**config.mk**
```make
export PLATFORM = ihp-sg13g2
export DESIGN_NAME = multicycle_control_flat
export DESIGN_NICKNAME = d
export VERILOG_FILES = /design/src/rtl/riscv_ctrl_pkg.sv /design/src/rtl/multicycle_control_if.sv /design/src/rtl/multicycle_control_alu_decoder.sv /design/src/rtl/multicycle_control.sv /design/src/flat_wrapper.sv
export SDC_FILE = /design/constraint.sdc
export NUM_CORES = 1
export LEC_CHECK = 0
export ABC_AREA = 0
export BUFFER_PORTS_ARGS = -buffer_cell sg13g2_buf_2
export CAP_MARGIN = 30
export CORE_AREA = 24 24 87 90
export DETAILED_ROUTE_END_ITERATION = 10
export DIE_AREA = 0 0 111 114
export GPL_ROUTABILITY_DRIVEN = 0
export MAX_ROUTING_LAYER = Metal4
export PLACE_DENSITY_LB_ADDON = 0.12
export RECOVER_POWER = 50
export SLEW_MARGIN = 5
export SYNTH_ARGS = -nofsm -noshare
export SYNTH_HDL_FRONTEND = slang
export SYNTH_SLANG_ARGS = --single-unit
```
**constraint.sdc**
```tcl
create_clock -name clk -period 1.72 [get_ports clk]
set_input_delay 0.344 -clock clk [delete_from_list [all_inputs] [get_ports clk]]
set_output_delay 0.344 -clock clk [all_outputs]
set_load 0.1 [all_outputs]
```
**src/rtl/riscv_ctrl_pkg.sv**
```systemverilog
// Shared RISC-V control encodings: ALU control codes, opcodes, controller
// states and datapath select values.
package riscv_ctrl_pkg;

  typedef enum logic [2:0] {
    ADD = 3'd0,
    SUB = 3'd1,
    AND = 3'd2,
    OR  = 3'd3,
    SLT = 3'd5
  } alu_ctrl_t;

  localparam logic [6:0] OP_LW  = 7'b0000011;
  localparam logic [6:0] OP_SW  = 7'b0100011;
  localparam logic [6:0] OP_R   = 7'b0110011;
  localparam logic [6:0] OP_I   = 7'b0010011;
  localparam logic [6:0] OP_BEQ = 7'b1100011;
  localparam logic [6:0] OP_JAL = 7'b1101111;

  typedef enum logic [3:0] {
    FETCH    = 4'd0,
    DECODE   = 4'd1,
    MEMADR   = 4'd2,
    MEMREAD  = 4'd3,
    MEMWB    = 4'd4,
    MEMWRITE = 4'd5,
    EXECUTER = 4'd6,
    EXECUTEI = 4'd7,
    ALUWB    = 4'd8,
    JAL      = 4'd9,
    BEQ      = 4'd10,
    ERROR    = 4'd11
  } state_t;

  localparam logic [1:0] SRCA_PC    = 2'b00;
  localparam logic [1:0] SRCA_OLDPC = 2'b01;
  localparam logic [1:0] SRCA_A     = 2'b10;

  localparam logic [1:0] SRCB_WD    = 2'b00;
  localparam logic [1:0] SRCB_IMM   = 2'b01;
  localparam logic [1:0] SRCB_4     = 2'b10;

  localparam logic [1:0] RES_ALUOUT = 2'b00;
  localparam logic [1:0] RES_DATA   = 2'b01;
  localparam logic [1:0] RES_ALU    = 2'b10;

  localparam logic [1:0] IMM_I      = 2'b00;
  localparam logic [1:0] IMM_S      = 2'b01;
  localparam logic [1:0] IMM_B      = 2'b10;
  localparam logic [1:0] IMM_J      = 2'b11;

  localparam logic [1:0] ALUOP_ADD   = 2'b00;
  localparam logic [1:0] ALUOP_SUB   = 2'b01;
  localparam logic [1:0] ALUOP_FUNCT = 2'b10;

endpackage

```
**src/rtl/multicycle_control_if.sv**
```systemverilog
// Controller <-> datapath bundle: instruction fields and zero flag in,
// selects and write enables out. master = controller side.
interface multicycle_control_if;
  logic [6:0] op;
  logic [2:0] funct3;
  logic       funct7b5;
  logic       zero;
  logic [2:0] alu_control;
  logic [1:0] alu_src_a;
  logic [1:0] alu_src_b;
  logic [1:0] result_src;
  logic [1:0] imm_src;
  logic       adr_src;
  logic       ir_write;
  logic       reg_write;
  logic       mem_write;
  logic       pc_write;
  logic       instr_done;
  logic       illegal;

  modport master (
    input  op, funct3, funct7b5, zero,
    output alu_control, alu_src_a, alu_src_b, result_src, imm_src,
           adr_src, ir_write, reg_write, mem_write, pc_write, instr_done, illegal
  );

  modport slave (
    output op, funct3, funct7b5, zero,
    input  alu_control, alu_src_a, alu_src_b, result_src, imm_src,
           adr_src, ir_write, reg_write, mem_write, pc_write, instr_done, illegal
  );
endinterface

```
**src/rtl/multicycle_control_alu_decoder.sv**
```systemverilog
// Combinational ALU decoder shared by the single-cycle and multicycle cores.
module alu_decoder
  import riscv_ctrl_pkg::*;
(
  input  logic [1:0] alu_op,
  input  logic [2:0] funct3,
  input  logic       funct7b5,
  input  logic       op5,
  output alu_ctrl_t  alu_control
);

  always_comb begin
    alu_control = ADD;
    case (alu_op)
      ALUOP_ADD: alu_control = ADD;
      ALUOP_SUB: alu_control = SUB;
      ALUOP_FUNCT: begin
        case (funct3)
          // funct7b5 only means SUB for R-type; addi with a negative imm sets it too
          3'b000:  alu_control = (op5 & funct7b5) ? SUB : ADD;
          3'b010:  alu_control = SLT;
          3'b110:  alu_control = OR;
          3'b111:  alu_control = AND;
          default: alu_control = ADD;
        endcase
      end
      default: alu_control = ADD;
    endcase
  end

endmodule

```
**src/rtl/multicycle_control.sv**
```systemverilog
// Multicycle RISC-V controller: FETCH/DECODE/EXECUTE/MEM/WB sequencing,
// datapath selects, write enables and ALU control.
module multicycle_control
  import riscv_ctrl_pkg::*;
#(
  parameter bit ILLEGAL_TRAP = 1'b0
) (
  input logic                  clk,
  input logic                  reset,
  multicycle_control_if.master bus
);

  state_t    state, state_nxt;
  logic [1:0] alu_op;
  logic      pc_update, branch, irw, rw, mw, done;
  alu_ctrl_t alu_ctl;

  always_ff @(posedge clk or posedge reset) begin
    if (reset) state <= FETCH;
    else       state <= state_nxt;
  end

  always_comb begin
    state_nxt      = FETCH;
    alu_op         = ALUOP_ADD;
    bus.alu_src_a  = SRCA_PC;
    bus.alu_src_b  = SRCB_WD;
    bus.result_src = RES_ALUOUT;
    bus.adr_src    = 1'b0;
    bus.illegal    = 1'b0;
    irw            = 1'b0;
    rw             = 1'b0;
    mw             = 1'b0;
    pc_update      = 1'b0;
    branch         = 1'b0;
    done           = 1'b0;
    case (state)
      FETCH: begin
        irw = 1'b1; pc_update = 1'b1;
        bus.alu_src_b = SRCB_4; bus.result_src = RES_ALU;
        state_nxt = DECODE;
      end
      DECODE: begin
        bus.alu_src_a = SRCA_OLDPC; bus.alu_src_b = SRCB_IMM;
        case (bus.op)
          OP_LW, OP_SW: state_nxt = MEMADR;
          OP_R:         state_nxt = EXECUTER;
          OP_I:         state_nxt = EXECUTEI;
          OP_BEQ:       state_nxt = BEQ;
          OP_JAL:       state_nxt = JAL;
          default: begin
            if (ILLEGAL_TRAP) state_nxt = ERROR;
            else begin state_nxt = FETCH; done = 1'b1; end
          end
        endcase
      end
      MEMADR: begin
        bus.alu_src_a = SRCA_A; bus.alu_src_b = SRCB_IMM;
        state_nxt = (bus.op == OP_SW) ? MEMWRITE : MEMREAD;
      end
      MEMREAD:  begin bus.adr_src = 1'b1; state_nxt = MEMWB; end
      MEMWB:    begin bus.result_src = RES_DATA; rw = 1'b1; done = 1'b1; end
      MEMWRITE: begin bus.adr_src = 1'b1; mw = 1'b1; done = 1'b1; end
      EXECUTER: begin
        bus.alu_src_a = SRCA_A; alu_op = ALUOP_FUNCT; state_nxt = ALUWB;
      end
      EXECUTEI: begin
        bus.alu_src_a = SRCA_A; bus.alu_src_b = SRCB_IMM; alu_op = ALUOP_FUNCT;
        state_nxt = ALUWB;
      end
      ALUWB: begin rw = 1'b1; done = 1'b1; end
      // rd <- PC+4 computed from OldPC while the target (in ALUOut) loads the PC
      JAL: begin
        bus.alu_src_a = SRCA_OLDPC; bus.alu_src_b = SRCB_4; pc_update = 1'b1;
        state_nxt = ALUWB;
      end
      BEQ: begin
        bus.alu_src_a = SRCA_A; alu_op = ALUOP_SUB; branch = 1'b1; done = 1'b1;
      end
      ERROR: begin bus.illegal = 1'b1; state_nxt = ERROR; end
      default: state_nxt = FETCH;
    endcase
  end

  always_comb begin
    case (bus.op)
      OP_SW:   bus.imm_src = IMM_S;
      OP_BEQ:  bus.imm_src = IMM_B;
      OP_JAL:  bus.imm_src = IMM_J;
      default: bus.imm_src = IMM_I;
    endcase
  end

  alu_decoder u_alu_dec (
    .alu_op      (alu_op),
    .funct3      (bus.funct3),
    .funct7b5    (bus.funct7b5),
    .op5         (bus.op[5]),
    .alu_control (alu_ctl)
  );

  assign bus.alu_control = alu_ctl;

  // reset holds FETCH, whose enables must not leak out while reset is high
  assign bus.ir_write   = irw  & ~reset;
  assign bus.reg_write  = rw   & ~reset;
  assign bus.mem_write  = mw   & ~reset;
  assign bus.instr_done = done & ~reset;
  assign bus.pc_write   = (pc_update | (branch & bus.zero)) & ~reset;

endmodule

```
**src/flat_wrapper.sv**
```systemverilog
// flat-port wrapper written by rule: the top's interface ports become plain ports
module multicycle_control_flat import riscv_ctrl_pkg::*;
#(
  parameter bit ILLEGAL_TRAP = 1'b0
)
  (clk, reset, bus_op, bus_funct3, bus_funct7b5, bus_zero, bus_alu_control, bus_alu_src_a, bus_alu_src_b, bus_result_src, bus_imm_src, bus_adr_src, bus_ir_write, bus_reg_write, bus_mem_write, bus_pc_write, bus_instr_done, bus_illegal);
  multicycle_control_if bus_i ();
  input logic clk;
  input logic reset;
  input wire logic [$bits(bus_i.op)-1:0] bus_op;
  input wire logic [$bits(bus_i.funct3)-1:0] bus_funct3;
  input wire logic [$bits(bus_i.funct7b5)-1:0] bus_funct7b5;
  input wire logic [$bits(bus_i.zero)-1:0] bus_zero;
  output wire logic [$bits(bus_i.alu_control)-1:0] bus_alu_control;
  output wire logic [$bits(bus_i.alu_src_a)-1:0] bus_alu_src_a;
  output wire logic [$bits(bus_i.alu_src_b)-1:0] bus_alu_src_b;
  output wire logic [$bits(bus_i.result_src)-1:0] bus_result_src;
  output wire logic [$bits(bus_i.imm_src)-1:0] bus_imm_src;
  output wire logic [$bits(bus_i.adr_src)-1:0] bus_adr_src;
  output wire logic [$bits(bus_i.ir_write)-1:0] bus_ir_write;
  output wire logic [$bits(bus_i.reg_write)-1:0] bus_reg_write;
  output wire logic [$bits(bus_i.mem_write)-1:0] bus_mem_write;
  output wire logic [$bits(bus_i.pc_write)-1:0] bus_pc_write;
  output wire logic [$bits(bus_i.instr_done)-1:0] bus_instr_done;
  output wire logic [$bits(bus_i.illegal)-1:0] bus_illegal;
  assign bus_i.op = bus_op;
  assign bus_i.funct3 = bus_funct3;
  assign bus_i.funct7b5 = bus_funct7b5;
  assign bus_i.zero = bus_zero;
  assign bus_alu_control = bus_i.alu_control;
  assign bus_alu_src_a = bus_i.alu_src_a;
  assign bus_alu_src_b = bus_i.alu_src_b;
  assign bus_result_src = bus_i.result_src;
  assign bus_imm_src = bus_i.imm_src;
  assign bus_adr_src = bus_i.adr_src;
  assign bus_ir_write = bus_i.ir_write;
  assign bus_reg_write = bus_i.reg_write;
  assign bus_mem_write = bus_i.mem_write;
  assign bus_pc_write = bus_i.pc_write;
  assign bus_instr_done = bus_i.instr_done;
  assign bus_illegal = bus_i.illegal;
  multicycle_control #(.ILLEGAL_TRAP(ILLEGAL_TRAP)) u_core (.clk(clk), .reset(reset), .bus(bus_i));
endmodule
```
==> results of run 1 <==
[critical path: cells and delay by family]
family                 cells  cell delay, ns
buffers and inverters      2            0.41
and+or+nand+nor            3            0.44
[how the worst min path moves through the flow]
stage | start | end | slack, ns | depth (start not counted)
finish | u_core.state[1] | u_core.state[3] | 0.38 | 2
global route | u_core.state[1] | u_core.state[3] | 0.43 | 2
CTS | u_core.state[1] | u_core.state[3] | 0.39 | 2
detailed placement | u_core.state[1] | u_core.state[3] | 0.38 | 2
global placement | u_core.state[1] | u_core.state[3] | 0.39 | 2
floorplan | u_core.state[1] | u_core.state[3] | 0.35 | 3
[metrics by stage]
step           utilization, %  hold WS [ns]  area (um2)  std cells
3_5_place_dp             33.5         0.379        1270        119
6_report                 33.4         0.380        1270        122
3_3_place_gp             33.5         0.389        1270        119
2_1_floorplan               -         0.351        1040         88
5_1_grt                  33.4         0.426        1270        122
4_1_cts                  34.2         0.386        1300        122
[synth_stat cells, drive strengths merged]
| cell | instances | share of area, % |
|---|---|---|
| nor2 | 12 | 8.8 |
| nand2 | 11 | 8.1 |
| a21oi | 8 | 7.5 |
| nor3 | 8 | 7.7 |
| nand2b | 6 | 5.8 |
| nor2b | 6 | 5.3 |
| buf | 5 | 8.2 |
| inv | 5 | 2.8 |
| dfrbpq | 4 | 19 |
| o21ai | 3 | 2.6 |
| or2 | 3 | 2.6 |
| a21o | 2 | 2.5 |
| nand3 | 2 | 1.8 |
| nand3b | 2 | 2.5 |
| nand4 | 2 | 2.1 |
| nor4 | 2 | 3.2 |
| xor2 | 2 | 2.8 |
| a22oi | 1 | 1.0 |
| and3 | 1 | 1.2 |
| mux2 | 1 | 1.8 |
| or4 | 1 | 1.4 |
| xnor2 | 1 | 1.4 |
[per-layer routing]
layer	global-route usage, %	routed length, um	up-vias
Metal1	-	-	367
Metal2	8.72	1670	295
Metal3	5.03	1260	4
Metal4	0	20	0
Metal5	-	0	-
[power groups by stage]
| stage | clock (mW) | sequential [mW] | combinational (mW) |
|---|---|---|---|
| floorplan | 0 | 0.154 | 0.471 |
| global route | 0.0613 | 0.164 | 0.579 |
| finish | 0.0556 | 0.162 | 0.542 |
| global placement | 0 | 0.163 | 0.560 |
| detailed placement | 0 | 0.163 | 0.559 |
| CTS | 0.0572 | 0.162 | 0.560 |
[final cells by class]
cell class | count | area, um2
multi-input cells | 74 | 711
clock buffers | 3 | 27.2
inverters | 5 | 29.0
fillers | 272 | 2530
flip-flops and latches | 4 | 196
repair buffers | 36 | 307
[cell usage in the layout (no fill, tap or decap)]
| master | instances |
|---|---|
| a21oi_2 | 1 |
| a21o_1 | 2 |
| a22oi_1 | 1 |
| nor4_1 | 2 |
| nor2_1 | 12 |
| inv_2 | 1 |
| and3_1 | 1 |
| nor2b_1 | 6 |
| xnor2_1 | 1 |
| xor2_1 | 2 |
| a21oi_1 | 7 |
| or4_1 | 1 |
| nor3_1 | 6 |
| inv_1 | 4 |
| nand2b_1 | 6 |
| or2_1 | 3 |
| nand2_2 | 1 |
| nand3_1 | 2 |
| o21ai_1 | 3 |
| nand2_1 | 10 |
| buf_2 | 28 |
| nand4_1 | 2 |
| nor3_2 | 2 |
| dfrbpq_1 | 4 |
| nand3b_1 | 2 |
| buf_1 | 11 |
| mux2_1 | 1 |
[kinds of logic after synthesis]
kind of cell    Yosys count
compound gates           14
xor+xnor                  3
buf+inv                  10
flops                     4
mux                       1
simple gates             56
==> summary.txt, run 1 <==
Run status
  • Outcome: finished clean

Detailed routing
  • Via/cell ratio: 5.46
  • # DRC: 0
  • DR vias: 666
  • 1st-iter DRT viols: 23
  • Total Routed Length: 2.94 mm
  • Drt first pass iters: 4
  • Wire per inst: 24.1 um
  • Antenna Nets Post-Route: 0

Synthesis
  • Post-synthesis cell count: 88
  • Compound-cell area share of the yosys netlist: 13.7%
  • Syn Nets: 102
  • Register bit total from synthesis: 4
  • Simple-gate portion of the synthesized area: 50.4%
  • Post-Syn Area: 1030 um2
  • Mux contribution to synthesized area: 1.75%
  • Largest family of logic cells by synthesized area: simple AND/OR/NAND/NOR gates
  • Post-synthesis cell type count: 31
  • Avg Cell Area, Syn: 11.8 um2
  • Sequential share of the synthesized area: 18.9%
  • XOR/XNOR Fraction of Synth Area: 4.21%
  • Yosys synthesis warning count: 1

Cells and area
  • Largest registers: u_core.state (4)
  • Final nets: 138
  • Diodes inserted: 0
  • Number of flip-flops in the largest register: 4
  • Top reg by flops: u_core.state
  • Layout cell share with drive strength beyond 1: 27.0%
  • Synth-to-Final Area Change: 22.8%

Floorplanning
  • Initial Util: 27.2%
  • Row Count: 16
  • CORE AREA: 3800 um2
  • Die area: 12700 um2
  • I/O Pins: 32
  • Well-Tap Cells: 0
  • Die X: 111 um
  • Die Y: 114 um

STA
  • FMAX: 650 MHz
  • Pins over their fanout limit: 0
  • RSZ-0062 raised after global routing: false
  • Final min period: 1.54 ns
  • Worst Max-Slew Pin Slew: 0.422 ns
  • Slew Limit Fails: 0
  • Final period util: 89.4%
  • Endpoints failing setup: 0
  • Rel. slew slack: 83.2%
  • Hold Fails Final Rpt: 0
  • Post-route worst setup slack: 0.182 ns
  • Final setup skew: 0.000728 ns
  • Setup TNS Final: 0 ns

Hold path
  • Hold WC Path Type: reg -> reg

Clocking
  • Hold_buf cts: 0
  • Worst-case clock buffer depth: 2
  • Post-CTS sizing: 0
  • CTS sink cnt: 4
  • H-Tree Depth: 1
  • CTS root buffer: buf_2
  • CTS tree: done
  • Clock-pin slew on the worst setup and hold paths: 0.03 ns
  • TritonCTS buffer count: 3
  • Worst-skew pair later-pin latency: 0.13 ns
  • Post-CTS setup buffers: 0

Worst setup path
  • Crit end category: output pin
  • Slowest cell on crit path: buf_1
  • Critical Path RT: 1.38 ns
  • Critical path origin: bus_op[4]
  • Startpoint Class: input pin
  • R2r startpoint: u_core.state[0]
  • Worst R2R Path Depth: 5
  • Flop2flop setup slack: 0.76 ns
  • Crit path to: bus_imm_src[0]
  • Kind of critical path: in -> out
  • Worst path cell trace: buf_1, nand2b_1, or4_1, nand2_1, buf_1
  • Arrival @ worst endpoint: 1.19 ns
  • RR Endpoint: u_core.state[0]
  • Worst-path maximum fanout: 5
  • CP most frequent cell: buf_1
  • Max incr delay on CP: 0.34 ns

Pwr
  • Worst vdd ir: 2.75 mV
  • Leakage: 161 nW
  • Clk pwr share: 7.3%
  • Sw frac: 60.0%
  • Pwr dens: 598 nW/um2
  • Reg power frac: 21.3%
  • Internal Power: 303 uW
  • Combinational share of power: 71.4%
  • Net Sw Power: 456 uW
  • Final Power: 759 uW

Global route
  • Vias in the first global route: 698
  • Gr ovfl total: 0
  • Initial antenna violation count: 0
  • Global-route wire length before repair: 4.53 mm
  • Total GRT Usage: 4.63%
  • Largest net degree at the start of global routing: 9

Placed design
  • IO buf count: 31
  • Post-DP HPWL: 2.56 mm
  • Pre-CTS setup slack: 0.290 ns

Run
  • Max Cap Violations: 0
No activity file was read; power rests on OpenSTA's default activity.
==> inputs of run 2 (changes only) <==
==> constraint.sdc (replaced) <==
create_clock -name clk -period 1.65 [get_ports clk]
set_input_delay 0.33 -clock clk [delete_from_list [all_inputs] [get_ports clk]]
set_output_delay 0.33 -clock clk [all_outputs]
set_load 0.1 [all_outputs]
==> summary.txt, run 2 (synthesized netlist as in run 1, its figures left out) <==
Cells and area
  • Largest registers: u_core.state (4)
  • Final nets: 138 (unchanged)
  • Most frequent cells in the layout: 28 x buf_2, 11 x nor2_1, 11 x buf_1
  • Top reg by flops: u_core.state
  • Diodes inserted: 0 (unchanged)
  • Number of flip-flops in the largest register: 4 (unchanged)
  • Synth-to-Final Area Change: 24.0%
  • Most common cell after layout, fill and taps aside: buf_2
  • Layout cell share with drive strength beyond 1: 28.7% (+1.6 points)

Detailed routing
  • Drt first pass iters: 3 (-1)
  • Total Routed Length: 2.95 mm (+0.31%)
  • Metal3 Routed Length: 1.25 mm (-0.48%)
  • Wire per inst: 24.2 um (+0.31%)
  • Metal2 WL: 1.69 mm (+1.7%)
  • DR WL Metal4: 6 um (-70%)
  • 1st-iter DRT viols: 19 (-17%)
  • Antenna Nets Post-Route: 0 (unchanged)
  • DR vias: 650 (-2.4%)
  • # DRC: 0 (unchanged)
  • Via/cell ratio: 5.33 (-2.4%)

STA
  • Endpoints failing setup: 0 (unchanged)
  • Hold_ws: 0.380 ns (-0.000357 ns)
  • Final min period: 1.47 ns
  • Rel. slew slack: 83.1% (-0.084 points)
  • Pins over their fanout limit: 0 (unchanged)
  • Final setup skew: 0.00256 ns (+0.00183 ns)
  • Final period util: 89.0%
  • FMAX: 681 MHz
  • Worst Max-Slew Pin Slew: 0.424 ns (+0.00210 ns)
  • Hold Fails Final Rpt: 0 (unchanged)
  • RSZ-0062 raised after global routing: false
  • Slew Limit Fails: 0 (unchanged)

Worst setup path
  • Flop2flop setup slack: 0.79 ns (+0.03 ns)
  • RR Endpoint: u_core.state[0]
  • Critical Path RT: 1.32 ns (-0.06 ns)
  • Crit end category: output pin
  • Max incr delay on CP: 0.27 ns (-0.07 ns)
  • R2r startpoint: u_core.state[0]
  • Slowest cell on crit path: dfrbpq_1
  • Worst path cell trace: nor2b_1, a21oi_1, mux2_1, nor3_2, buf_2
  • Worst-path maximum fanout: 7 (+2)
  • Kind of critical path: reg -> out
  • Worst R2R Path Depth: 4 (-1)
  • Startpoint Class: flop
  • Arrival @ worst endpoint: 1.14 ns (-0.05 ns)

Global route
  • Most used routing layer in global routing: Metal2
  • Initial antenna violation count: 0 (unchanged)
  • Gr ovfl total: 0 (unchanged)
  • Metal2 usage: 8.75% (+0.039 points)
  • Vias in the first global route: 722 (+3.4%)
  • Largest net degree at the start of global routing: 9 (unchanged)
  • Metal4 Use GR: 0% (unchanged)
  • Metal3 GRT Util: 5.17% (+0.14 points)
  • Total GRT Usage: 4.70% (+0.069 points)
  • Global-route wire length before repair: 4.68 mm (+3.4%)

Floorplanning
  • Die area: 12700 um2 (unchanged)
  • I/O Pins: 32 (unchanged)
  • Die Y: 114 um (unchanged)
  • Row Count: 16 (unchanged)
  • Well-Tap Cells: 0 (unchanged)
  • CORE AREA: 3800 um2 (unchanged)
  • Initial Util: 27.2% (unchanged)
  • Die X: 111 um (unchanged)

Clocking
  • Clock-pin slew on the worst setup and hold paths: 0.03 ns (about the same)
  • Hold_buf cts: 0 (unchanged)
  • TritonCTS buffer count: 3 (unchanged)
  • Post-CTS sizing: 0 (unchanged)
  • CTS sink cnt: 4 (unchanged)
  • H-Tree Depth: 1 (unchanged)
  • Worst-skew pair later-pin latency: 0.14 ns (about the same)
  • CTS root buffer: buf_2
  • Worst-case clock buffer depth: 2 (unchanged)
  • Post-CTS setup buffers: 0 (unchanged)
  • CTS tree: done

Placed design
  • Post-DP HPWL: 2.52 mm (-1.2%)
  • IO buf count: 31 (unchanged)

Hold path
  • Hold WC Path Type: reg -> reg
  • Hold_sp: u_core.state[3]
  • Worst hold path depth: 2 (unchanged)
  • Hold EP: u_core.state[3]

Pwr
  • Leakage: 159 nW (-0.89%)
  • Worst vdd ir: 5.21 mV (+89%)
  • Final Power: 793 uW (+4.5%)
  • Pwr dens: 618 nW/um2 (+3.5%)

Run
  • Max Cap Violations: 0 (unchanged)

Run status
  • Outcome: finished clean
run 2: cell types whose count changed in the layout (fill, tap and decap cells not counted):
cell,previous run,this run
nor2_1,12,11
nor3_2,2,4
nor3_1,6,4
nor2_2,0,1
a21oi_2,1,0
a21oi_1,7,8
run 2: metal layers:
metal	part of all wire, %	vias to the layer above
Metal2	57	279
Metal5	0	-
Metal1	-	369
Metal4	0.20	0
Metal3	42	2
run 2: layout make-up:
type / count / area (um2)
Fill cell: 277 / 2520
Multi-Input combinational cell: 74 / 724
Timing Repair Buffer: 36 / 307
Sequential cell: 4 / 196
Inverter: 5 / 29.0
Clock buffer: 3 / 27.2
run 2: worst max-delay path: cells and delay by family, from the launching register on:
family	cells	cell delay, ns
simple gates	2	0.28
flops	1	0.27
buf+inv	1	0.23
mux	1	0.13
compound gates	1	0.10
run 2: metrics by stage:
step	instance area (um2)	TNS [ns]	cells	utilization, %	worst slack [ns]
global route	1280	0	122	33.7	0.0848
finish	1280	0	122	33.7	0.182
CTS	1320	0	122	34.6	0.172
detailed placement	1290	0	119	33.9	0.239
global placement	1290	0	119	33.9	0.254
floorplan	1060	-0.0497	88	-	-0.0497
run 2: power breakdown:
group / switching (mW) / internal, mW
clock network: 0.0238 / 0.0354
logic: 0.434 / 0.121
registers: 0.0227 / 0.156
total: 0.481 / 0.312
run 2: worst max-delay path by stage:
stage	start	to	slack, ns
2_1_floorplan	u_core.state[3]	bus_ir_write	-0.05
3_3_place_gp	bus_op[2]	bus_instr_done	0.25
3_5_place_dp	bus_op[2]	bus_instr_done	0.24
4_1_cts	u_core.state[1]	bus_pc_write	0.17
5_1_grt	u_core.state[2]	bus_alu_control[0]	0.08
6_report	u_core.state[1]	bus_pc_write	0.18
==> inputs of run 3 (changes only) <==
--- a/config.mk
+++ b/config.mk
@@ -8,9 +8,9 @@
 export ABC_AREA = 0
 export BUFFER_PORTS_ARGS = -buffer_cell sg13g2_buf_2
 export CAP_MARGIN = 30
-export CORE_AREA = 24 24 87 90
+export CORE_AREA = 18 18 81 84
 export DETAILED_ROUTE_END_ITERATION = 10
-export DIE_AREA = 0 0 111 114
+export DIE_AREA = 0 0 99 102
 export GPL_ROUTABILITY_DRIVEN = 0
 export MAX_ROUTING_LAYER = Metal4
 export PLACE_DENSITY_LB_ADDON = 0.12
==> summary.txt, run 3 (synthesized netlist as in run 1, its figures left out) <==
Pwr
  • Net Sw Power: 476 uW (-1.1%)
  • Internal Power: 314 uW (+0.49%)
  • Clk pwr share: 7.4% (about the same)
  • Leakage: 169 nW (+6.2%)
  • Reg power frac: 22.1% (-0.4 points)
  • Pwr dens: 616 nW/um2 (-0.31%)
  • Final Power: 790 uW (-0.45%)
  • Combinational share of power: 70.5% (+0.5 points)
  • Worst vdd ir: 4.30 mV (-17%)
  • Sw frac: 60.3% (-0.37 points)

Floorplanning
  • Row Count: 17 (+1)
  • Die Y: 102 um (-11%)
  • Die area: 10100 um2 (-20%)
  • Well-Tap Cells: 0 (unchanged)
  • CORE AREA: 4010 um2 (+5.4%)
  • I/O Pins: 32 (unchanged)
  • Initial Util: 25.8% (-1.4 points)
  • Die X: 99 um (-11%)

Cells and area
  • Final Util: 31.9% (-1.8 points)
  • Final nets: 137 (-0.72%)
  • Final instance area: 1280 um2 (-0.14%)
  • Largest registers: u_core.state (4)
  • Fill count: 304 (+9.7%)
  • Synth-to-Final Area Change: 23.9%
  • Most frequent cells in the layout: 27 x buf_2, 12 x nor2_1, 11 x buf_1
  • Diodes inserted: 0 (unchanged)
  • Top reg by flops: u_core.state
  • Most common cell after layout, fill and taps aside: buf_2
  • Final std cells w/o fill: 121 (-0.82%)
  • Number of flip-flops in the largest register: 4 (unchanged)
  • Layout cell share with drive strength beyond 1: 28.9% (+0.24 points)

Global route
  • Total GRT Usage: 5.28% (+0.59 points)
  • Vias in the first global route: 720 (-0.28%)
  • Largest net degree at the start of global routing: 9 (unchanged)
  • Global-route wire length before repair: 4.33 mm (-7.4%)
  • Initial antenna violation count: 0 (unchanged)
  • Gr ovfl total: 0 (unchanged)

Detailed routing
  • 1st-iter DRT viols: 26 (+7)
  • Wire per inst: 21.8 um (-10%)
  • # DRC: 0 (unchanged)
  • Total Routed Length: 2.64 mm (-11%)
  • Via/cell ratio: 5.41 (+1.6%)
  • DR vias: 655 (+0.77%)
  • Antenna Nets Post-Route: 0 (unchanged)
  • Drt first pass iters: 4 (+1)

Worst setup path
  • Critical Path RT: 1.32 ns (about the same)
  • Slowest cell on crit path: buf_1
  • Worst path cell trace: buf_2, nand2b_2, nor4_1, buf_1
  • Worst-path maximum fanout: 5 (-2)
  • Crit end category: output pin
  • Kind of critical path: in -> out
  • Worst R2R Path Depth: 4 (unchanged)
  • Max incr delay on CP: 0.40 ns (+0.13 ns)
  • Arrival @ worst endpoint: 1.16 ns (+0.02 ns)
  • Startpoint Class: input pin

Placed design
  • Pre-CTS setup slack: 0.256 ns (+0.0172 ns)
  • Post-DP HPWL: 2.28 mm (-9.5%)
  • IO buf count: 31 (unchanged)
  • DP Area: 1280 um2 (-0.56%)
  • Post-Place Cells: 118 (-0.84%)

Clocking
  • TritonCTS buffer count: 3 (unchanged)
  • Worst-skew pair later-pin latency: 0.13 ns (about the same)
  • CTS root buffer: buf_2
  • Clock-pin slew on the worst setup and hold paths: 0.03 ns (about the same)
  • Post-CTS sizing: 0 (unchanged)
  • Worst-case clock buffer depth: 2 (unchanged)
  • Post-CTS setup buffers: 0 (unchanged)
  • CTS tree: done
  • CTS sink cnt: 4 (unchanged)
  • Hold_buf cts: 0 (unchanged)
  • H-Tree Depth: 1 (unchanged)

STA
  • FMAX: 672 MHz (-1.3%)
  • Hold_ws: 0.373 ns (-0.00732 ns)
  • Hold Fails Final Rpt: 0 (unchanged)
  • Pins over their fanout limit: 0 (unchanged)
  • Final setup skew: 0.000491 ns (-0.00207 ns)
  • Setup TNS Final: 0 ns (unchanged)
  • RSZ-0062 raised after global routing: false
  • Endpoints failing setup: 0 (unchanged)
  • Final period util: 90.2% (+1.2 points)
  • Slew Limit Fails: 0 (unchanged)
  • Worst Max-Slew Pin Slew: 0.424 ns (+0.000352 ns)
  • Post-route worst setup slack: 0.162 ns (-0.0192 ns)
  • Rel. slew slack: 83.1% (about the same)
  • Final min period: 1.49 ns (+0.0192 ns)

Hold path
  • Hold WC Path Type: reg -> reg
  • Worst hold path depth: 2 (unchanged)

Run status
  • Outcome: finished clean

Run
  • Max Cap Violations: 0 (unchanged)
[run 3: worst max-delay path: cells and delay by family]
kind	cells	cell delay [ns]
buffers and inverters	2	0.47
and+or+nand+nor	2	0.35
[run 3: path summary, 6_finish.rpt]
check / startpoint / to / slack, ns
max in group asynchronous: reset / u_core.state[0] / 1.03
hold / removal: u_core.state[0] / u_core.state[3] / 0.37
setup / recovery: bus_op[4] / bus_imm_src[1] / 0.16
hold reg to reg: u_core.state[0] / u_core.state[3] / 0.37
setup reg to reg: u_core.state[1] / u_core.state[0] / 0.80
min in group asynchronous: reset / u_core.state[3] / 0.60
[run 3: power by group through the flow]
| stage | Clock (mW) | Sequential (mW) | Combinational [mW] |
|---|---|---|---|
| after global placement | 0 | 0.179 | 0.574 |
| after CTS | 0.0602 | 0.175 | 0.576 |
| after floorplan | 0 | 0.160 | 0.494 |
| after detailed placement | 0 | 0.176 | 0.576 |
| final | 0.0586 | 0.174 | 0.557 |
| after global routing | 0.0668 | 0.179 | 0.594 |
[run 3: cell type report]
type	instances	area, um2	area share, %
multi-input cells	74	731	57.1
repair buffers	35	298	23.2
inverters	5	29.0	2.27
clock buffers	3	27.2	2.12
flip-flops and latches	4	196	15.3
[run 3: routing by layer]
metal | wire (um) | vias to the layer above | share of wire [%] | track usage (%)
Metal3 | 1160 | 0 | 44 | 6.47
Metal4 | 0 | 0 | 0 | 0
Metal5 | 0 | - | 0 | -
Metal1 | - | 367 | - | -
Metal2 | 1480 | 288 | 56 | 9.07
